$ cat src/rtl/pipe_ctrl.sv
// pipe_ctrl: stall/bubble control for the five-stage Y86-64 pipeline with memory-wait and halt FSM
module pipe_ctrl #(
  parameter int CNT_W = 32
) (
  input  logic             clk_i,
  input  logic             rst_n_i,
  input  logic [3:0]       D_icode_i,
  input  logic [3:0]       E_icode_i,
  input  logic [3:0]       M_icode_i,
  input  logic [3:0]       E_dstM_i,
  input  logic [3:0]       d_srcA_i,
  input  logic [3:0]       d_srcB_i,
  input  logic             e_Cnd_i,
  input  logic [2:0]       m_stat_i,
  input  logic [2:0]       W_stat_i,
  input  logic             imem_ready_i,
  input  logic             dmem_req_i,
  input  logic             dmem_ready_i,
  output logic             F_stall_o,
  output logic             D_stall_o,
  output logic             E_stall_o,
  output logic             M_stall_o,
  output logic             W_stall_o,
  output logic             D_bubble_o,
  output logic             E_bubble_o,
  output logic             M_bubble_o,
  output logic             W_bubble_o,
  output logic [1:0]       state_o,
  output logic             halted_o,
  output logic [CNT_W-1:0] stall_cnt_o
);
  typedef enum logic [1:0] {RUN = 2'd0, MEM_WAIT = 2'd1, HALTED = 2'd2} state_t;
  state_t state, state_nx;
  logic lu, rt, mp, iw, exc, halt, wt, ex, hz;
  logic [8:0] ctl;
  always_ff @(posedge clk_i or negedge rst_n_i)
    if (!rst_n_i) state <= RUN;
    else state <= state_nx;
  always_comb begin
    lu = (E_icode_i == 4'h5 || E_icode_i == 4'hB) && E_dstM_i != 4'hF &&
         (E_dstM_i == d_srcA_i || E_dstM_i == d_srcB_i);
    rt = D_icode_i == 4'h9 || E_icode_i == 4'h9 || M_icode_i == 4'h9;
    mp = E_icode_i == 4'h7 && !e_Cnd_i;
    iw = !imem_ready_i;
    exc = W_stat_i != 3'd1;
    halt = state == HALTED;
    wt = state == MEM_WAIT ? !dmem_ready_i : state == RUN && !exc && dmem_req_i && !dmem_ready_i;
    ex = !halt && !wt && exc;
    hz = !halt && !wt && !exc;
    ctl = {halt | wt | ex | (hz & (lu | rt | iw)),
           halt | wt | ex | (hz & lu),
           halt | wt | ex,
           halt | wt,
           halt | ex,
           hz & !lu & (mp | rt | iw),
           hz & (mp | lu),
           ex | (hz & m_stat_i != 3'd1),
           wt};
    state_nx = (halt || ex) ? HALTED : wt ? MEM_WAIT : RUN;
  end
  assign {F_stall_o, D_stall_o, E_stall_o, M_stall_o, W_stall_o,
          D_bubble_o, E_bubble_o, M_bubble_o, W_bubble_o} = rst_n_i ? ctl : 9'd0;
  assign state_o = state;
  assign halted_o = state == HALTED;
  always_ff @(posedge clk_i or negedge rst_n_i)
    if (!rst_n_i) stall_cnt_o <= '0;
    else if (F_stall_o && state != HALTED && stall_cnt_o != '1) stall_cnt_o <= stall_cnt_o + 1'b1;
endmodule

$ cat config.mk
export PLATFORM = asap7
export DESIGN_NAME = pipe_ctrl
export DESIGN_NICKNAME = d
export VERILOG_FILES = /design/src/rtl/pipe_ctrl.sv
export SDC_FILE = /design/constraint.sdc
export NUM_CORES = 1
export LEC_CHECK = 0
export ABC_CLOCK_PERIOD_IN_PS = 210
export BUFFER_PORTS_ARGS = -buffer_cell BUFx2_ASAP7_75t_R
export CORE_ASPECT_RATIO = 2
export CORE_UTILIZATION = 43
export CORNER = BC
export CTS_CLUSTER_DIAMETER = 8
export DETAILED_ROUTE_END_ITERATION = 10
export GPL_TIMING_DRIVEN = 0
export HOLD_SLACK_MARGIN = 12.0
export PLACE_DENSITY = 0.7
export SLEW_MARGIN = 10
export SYNTH_ARGS = -nofsm -noshare
export SYNTH_HDL_FRONTEND = slang
export SYNTH_SLANG_ARGS = --single-unit
$ cat constraint.sdc
# times in ps, capacitances in fF
create_clock -name clk_i -period 210 [get_ports clk_i]
set_input_delay 42 -clock clk_i [delete_from_list [all_inputs] [get_ports clk_i]]
set_output_delay 42 -clock clk_i [all_outputs]
set_load 1 [all_outputs]
==> results.ini, run 1 <==
[run_status]
status = finished with violations
violations = setup timing

[route]
wirelength_um = 794
num_vias = 2695
via_per_inst = 5.66
drt_iter0_drc = 35
wire_per_inst_um = 1.67
route.antenna.remaining_nets = 0
drt_first_pass_iters = 2
drc_errors = 0

[power]
seq_power_share = 0.398
p_comb_frac = 0.232
p_total_uw = 543
power.share.clock = 0.371
power.leakage_uw = 0.0273
p_per_area_nw_per_um2 = 11700
intPower_uw = 385
switching_share = 0.290
irDropWorstVdd_v = 0.00279
switchingPower_uw = 157

[clocking]
clk_pin_slew_worst_paths_ps = 17
clock_path_buffers = 2
htreeDepth = 2
cts_buffers = 5
cts.sink_count = 34
cts_root_buffer = BUFx4
cts_tree = done
clock_latency_ps = 42

[sta]
max_freq_mhz = 4230
fin_ws_ps = -26.3
rsz0062_at_grt = yes
skew_ps = 2.49
fin_crit_ps = 236
hold_viol = 0
finalSetupViolations = 41
finalMaxSlewViolations = 0
worstMarginPinSlew_ps = 67.6
relSlewSlack = 0.789
setup_tns_ps = -690
period_share = 1.13
holdWs_ps = 19.4

[setup_path]
critPathMaxFanout = 4
reg2reg_slack_ps = -26
cp-end-kind = flop
critical_path_class = flop to flop
cp-start-kind = flop
arrival_ps = 265
worstPathRequired_ps = 239

[layout]
final_common_cell = BUFx2
n_antenna_cell = 0
final_cell_mix = BUFx2, INVx1, BUFx3, DFFASRHQNx1, TIEHIx1
design_area_um2 = 46.6
fin_cells = 476
synthToLayoutAreaGrowth_pct = 43.6
drive_gt1_frac = 0.466
nets = 421

[placed_design]
dp_cells = 441
dpl_cell_area_um2 = 42.3
place_hpwl_um = 595
gp_congestion = 0.563
numPortBuffers = 79

[synthesis]
syn_inst = 239
synth_cell_type_count = 31
syn_area_um2 = 32.4
syn_avg_cell_area_um2 = 0.136
ys_warn_count = 1
yosys_register_bits = 34
ys_seq_area_frac = 0.397

[grt]
gr-total-overflow = 0
grt_max_degree = 21
busiest_layer = M3
grt_pass1_vias = 2786
grt_util_m3 = 0.216
grt_use_m2 = 0.129
grt_use_m4 = 0.0384
grt_first_pass_wirelength_mm = 1.28
grtUsageTotal = 0.0878

[min_path]
hold_path_class = input pin to asynchronous set/reset pin

[floorplanning]
core_area_um2 = 74.1
initial_utilization = 0.437
num_rows = 45
die_area_um2 = 116
io_pins = 80
die_w_um = 8.14
die_h_um = 14.3

[job]
drv_cap = 0

==> cells in the mapped netlist (all sizes together) <==
cell	count	area (um^2)
AOI21	2	0.233
NAND2	2	0.175
DFFASRHQN	34	12.9
OA21	3	0.306
XNOR2	27	4.40
NOR3	4	0.642
AND5	1	0.117
XOR2	8	1.28
AO31	1	0.233
AO221	1	0.146
OR3	32	2.81
AO22	1	0.146
AO21	2	0.175
AND3	2	0.175
OR2	9	0.787
INV	57	2.51
AOI221	1	0.204
AND4	6	0.612
BUF	6	0.481
OR4	23	2.36
TIEHI	1	0.0437
AND2	5	0.437
NOR2	1	0.0875
OA211	2	0.233
OAI21	2	0.233
OR5	6	0.700
==> critical path, stage by stage (launching register included) <==
cell and delay [ps]:
DFFASRHQNx1 45, OR4x1 37, OR5x2 47, OR2x2 22
OR3x1 27, OR3x1 24, XNOR2x2 21
==> registers in the layout, summed over array words and instances, names as in the netlist <==
name and flops:
stall_cnt_o 32, state_o 2
==> routing by layer <==
layer / vias to the layer above / wire length [um]
M7: - / 0
M3: 152 / 469
M6: 0 / 0
M4: 42 / 77
M1: 1040 / -
M2: 1461 / 215
M5: 0 / 32
==> logic make-up after synthesis <==
logic type	Yosys count	share of synthesized area
xor+xnor	35	0.175
other cells	1	0.00135
flops	34	0.397
compound gates	15	0.0589
simple gates	91	0.275
buf+inv	63	0.0922
==> stage by stage <==
step	utilization	worst slack, ps
finish	0.628	-26.3
global route	0.628	-31.0
CTS	0.625	-23.6
detailed placement	0.570	-51.2
global placement	0.570	-48.1
floorplan	-	-27.0
==> area by class of cell <==
| class | count | area, um^2 |
|---|---|---|
| fill | 419 | 27.6 |
| multi-input combinational | 141 | 16.9 |
| sequential | 34 | 12.9 |
| timing repair buffer | 106 | 8.41 |
| tap | 90 | 2.62 |
| inverter | 57 | 2.57 |
| tie | 34 | 1.49 |
| clock buffer | 7 | 0.919 |
| buffer | 6 | 0.685 |
| clock inverter | 1 | 0.0875 |
==> repair_timing <==
item	in CTS	in global routing
pin swaps	39	15
hold endpoints to repair	20	0
resized for setup	29	1
hold buffers	2	0
setup buffers	22	2
endpoints found under the setup margin	42	42
cloned	1	0
==> path summary, 6_finish.rpt <==
path | from | endpoint | depth (start not counted)
min reg2reg | stall_cnt_o[31] | stall_cnt_o[31] | 1
max reg2reg | stall_cnt_o[4] | stall_cnt_o[26] | 6
max | stall_cnt_o[4] | stall_cnt_o[26] | 6
max in group asynchronous | rst_n_i | stall_cnt_o[10] | 2
min in group clk_i | dmem_ready_i | state_o[0] | 5
min | rst_n_i | stall_cnt_o[13] | 2
==> power by group through the flow <==
stage	Combinational (uW)	Sequential (uW)	Clock [uW]
final	126	216	201
after global routing	132	217	212
after CTS	126	216	204
after detailed placement	114	223	0
after floorplan	69.4	220	0
after global placement	113	222	0
Power figures use the tool's default switching activity.
==> run 2, diff against run 1 <==
--- a/config.mk
+++ b/config.mk
@@ -6,15 +6,15 @@
 export NUM_CORES = 1
 export LEC_CHECK = 0
 export ABC_CLOCK_PERIOD_IN_PS = 210
-export BUFFER_PORTS_ARGS = -buffer_cell BUFx2_ASAP7_75t_R
 export CORE_ASPECT_RATIO = 2
 export CORE_UTILIZATION = 43
 export CORNER = BC
 export CTS_CLUSTER_DIAMETER = 8
 export DETAILED_ROUTE_END_ITERATION = 10
+export DONT_BUFFER_PORTS = 1
 export GPL_TIMING_DRIVEN = 0
 export HOLD_SLACK_MARGIN = 12.0
-export PLACE_DENSITY = 0.7
+export PLACE_DENSITY = 0.6
 export SLEW_MARGIN = 10
 export SYNTH_ARGS = -nofsm -noshare
 export SYNTH_HDL_FRONTEND = slang
==> run 2 against run 1 <==
Compared with the run above: the flow still finishes with violations (setup timing); routed wire length is 7.3% lower; via count shrank 14%; die area did not move; combinational power fell by 30%; sequential share of layout area grew 5.1 points; final area is 16% lower; clock-buffer cell count is 1 lower; critical path type unchanged.
==> results.ini, run 2 (synthesized netlist as in run 1, its figures left out) <==
[run_status]
status = finished with violations
violations = setup timing

[setup_path]
crit_chain = OR4x1 -> OR5x1 -> NOR3x1 -> OR2x2 -> BUFx6f -> OR3x1 -> XNOR2x2
crit_cells = 7
critPathMaxFanout = 10
rr_endpoint = stall_cnt_o[25]
r2r_start = stall_cnt_o[4]
reg2regPathDepth = 7
cp_slowest_stage_delay_ps = 46
critPathLaunch = stall_cnt_o[4]
cp-end-kind = flop
arrival_ps = 265
worstPathRequired_ps = 238
worstSetupEndpoint = stall_cnt_o[25]
cp-start-kind = flop
critical_path_class = flop to flop
cpLargestDelayFamily = simple AND/OR/NAND/NOR gates
crit_path_top_delay_cell = OR5x1
reg2reg_slack_ps = -28
crit_buf_inv = 1

[sta]
hold_viol = 0
period_share = 1.13
finalMaxSlewViolations = 0
holdWs_ps = 18.7
max_freq_mhz = 4210
fin_crit_ps = 238
finalSetupViolations = 37
rsz0062_at_grt = yes
skew_ps = 2.64
fin_ws_ps = -27.8
relSlewSlack = 0.642
worstMarginPinSlew_ps = 114

[clocking]
htreeDepth = 2
cts_root_buffer = BUFx4
cts_tree = done
clock_path_buffers = 2
cts_buffers = 5
cts.sink_count = 34
clk_pin_slew_worst_paths_ps = 16
clock_latency_ps = 41

[placed_design]
gp_congestion = 0.581
numPortBuffers = 0
place_hpwl_um = 557
dp_slack_ps = -47.2
dpl_cell_area_um2 = 36.5

[layout]
multi_input_area_um2 = 16.6
nets = 334
fill_cells = 423
top_register = stall_cnt_o
final_cell_mix = INVx1, DFFASRHQNx1, TIEHIx1
design_area_um2 = 39.3
drive_gt1_frac = 0.300
largest_reg_flops = 32
n_antenna_cell = 0
final_core_util = 0.530
synthToLayoutAreaGrowth_pct = 21.2
final_common_cell = INVx1
ff_latch_area_um2 = 12.9

[grt]
grt_use_m2 = 0.124
grt_use_m4 = 0.0451
grt_pass1_vias = 2337
grt_util_m3 = 0.184
grt_first_pass_wirelength_mm = 1.14
grtUsageTotal = 0.0791
grt_max_degree = 35
busiest_layer = M3
gr-total-overflow = 0

[route]
drc_errors = 0
num_vias = 2311
drt_first_pass_iters = 2
wirelength_um = 736
wire_per_inst_um = 1.90
drt_iter0_drc = 26
route.antenna.remaining_nets = 0
via_per_inst = 5.97

[power]
p_total_uw = 461
power.leakage_uw = 0.0215
irDropWorstVdd_v = 0.00350
p_per_area_nw_per_um2 = 11700

[min_path]
hold_path_class = input pin to asynchronous set/reset pin

[floorplanning]
io_pins = 80
die_area_um2 = 116
die_h_um = 14.3
die_w_um = 8.14
num_rows = 45
core_area_um2 = 74.1
initial_utilization = 0.437

[job]
drv_cap = 0

-- run 2: cell types whose count changed in the layout (fill, tap and decap cells not counted), moves of 2 or more --
cell and delta:
BUFx2 -67, NOR3x1 +2, BUFx3 -19, NOR3x2 -2
-- run 2: area by class of cell --
class | count | share of cell area
inverter | 57 | 0.0653
sequential | 34 | 0.328
tap | 90 | 0.0668
clock buffer | 6 | 0.0174
timing repair buffer | 19 | 0.0445
tie | 34 | 0.0378
buffer | 6 | 0.0167
multi-input combinational | 141 | 0.423
-- run 2: stage by stage --
stage | TNS [ps] | std cells
after floorplan | -524 | 272
after global placement | -1114 | 362
after detailed placement | -1152 | 362
after CTS | -653 | 383
after global routing | -893 | 387
final | -701 | 387
-- run 2: where the power goes --
part	switching, uW	internal, uW	leakage [uW]
sequential	11.4	205	0.00405
combinational	45.5	42.8	0.0169
clock	77.6	78.4	0.000533
total	135	326	0.0215
-- run 2: how the worst min path moves through the flow --
stage | from | endpoint | slack, ps | cells after the start
final | rst_n_i | stall_cnt_o[30] | 19 | 1
after global routing | rst_n_i | stall_cnt_o[18] | 18 | 1
after CTS | rst_n_i | stall_cnt_o[30] | 20 | 1
after detailed placement | rst_n_i | stall_cnt_o[17] | 26 | 0
after global placement | rst_n_i | stall_cnt_o[18] | 26 | 0
after floorplan | rst_n_i | stall_cnt_o[0] | 25 | 0
-- run 2: metal layers --
| layer | vias to the layer above | share of wire | wire, um |
|---|---|---|---|
| M1 | 866 | - | - |
| M2 | 1277 | 0.29 | 215 |
| M3 | 139 | 0.55 | 407 |
| M4 | 29 | 0.12 | 86 |
| M5 | 0 | 0.037 | 27 |
| M6 | 0 | 0 | 0 |
| M7 | - | 0 | 0 |
-- run 2: worst register-to-register path, stage by stage, from the launching register on --
cell and delay [ps]:
DFFASRHQNx1 45, OR4x1 36, OR5x1 46, NOR3x1 24, OR2x2 22, BUFx6f 16
OR3x1 15, XNOR2x2 21
-- run 2: timing repair --
| action | CTS | global route |
|---|---|---|
| pin swaps | 21 | 3 |
| hold buffers | 1 | 0 |
| gates resized for setup | 13 | 2 |
| hold endpoints to repair | 34 | 0 |
| cloned | 1 | 0 |
| setup endpoints to repair | 39 | 40 |
| setup buffers | 13 | 4 |
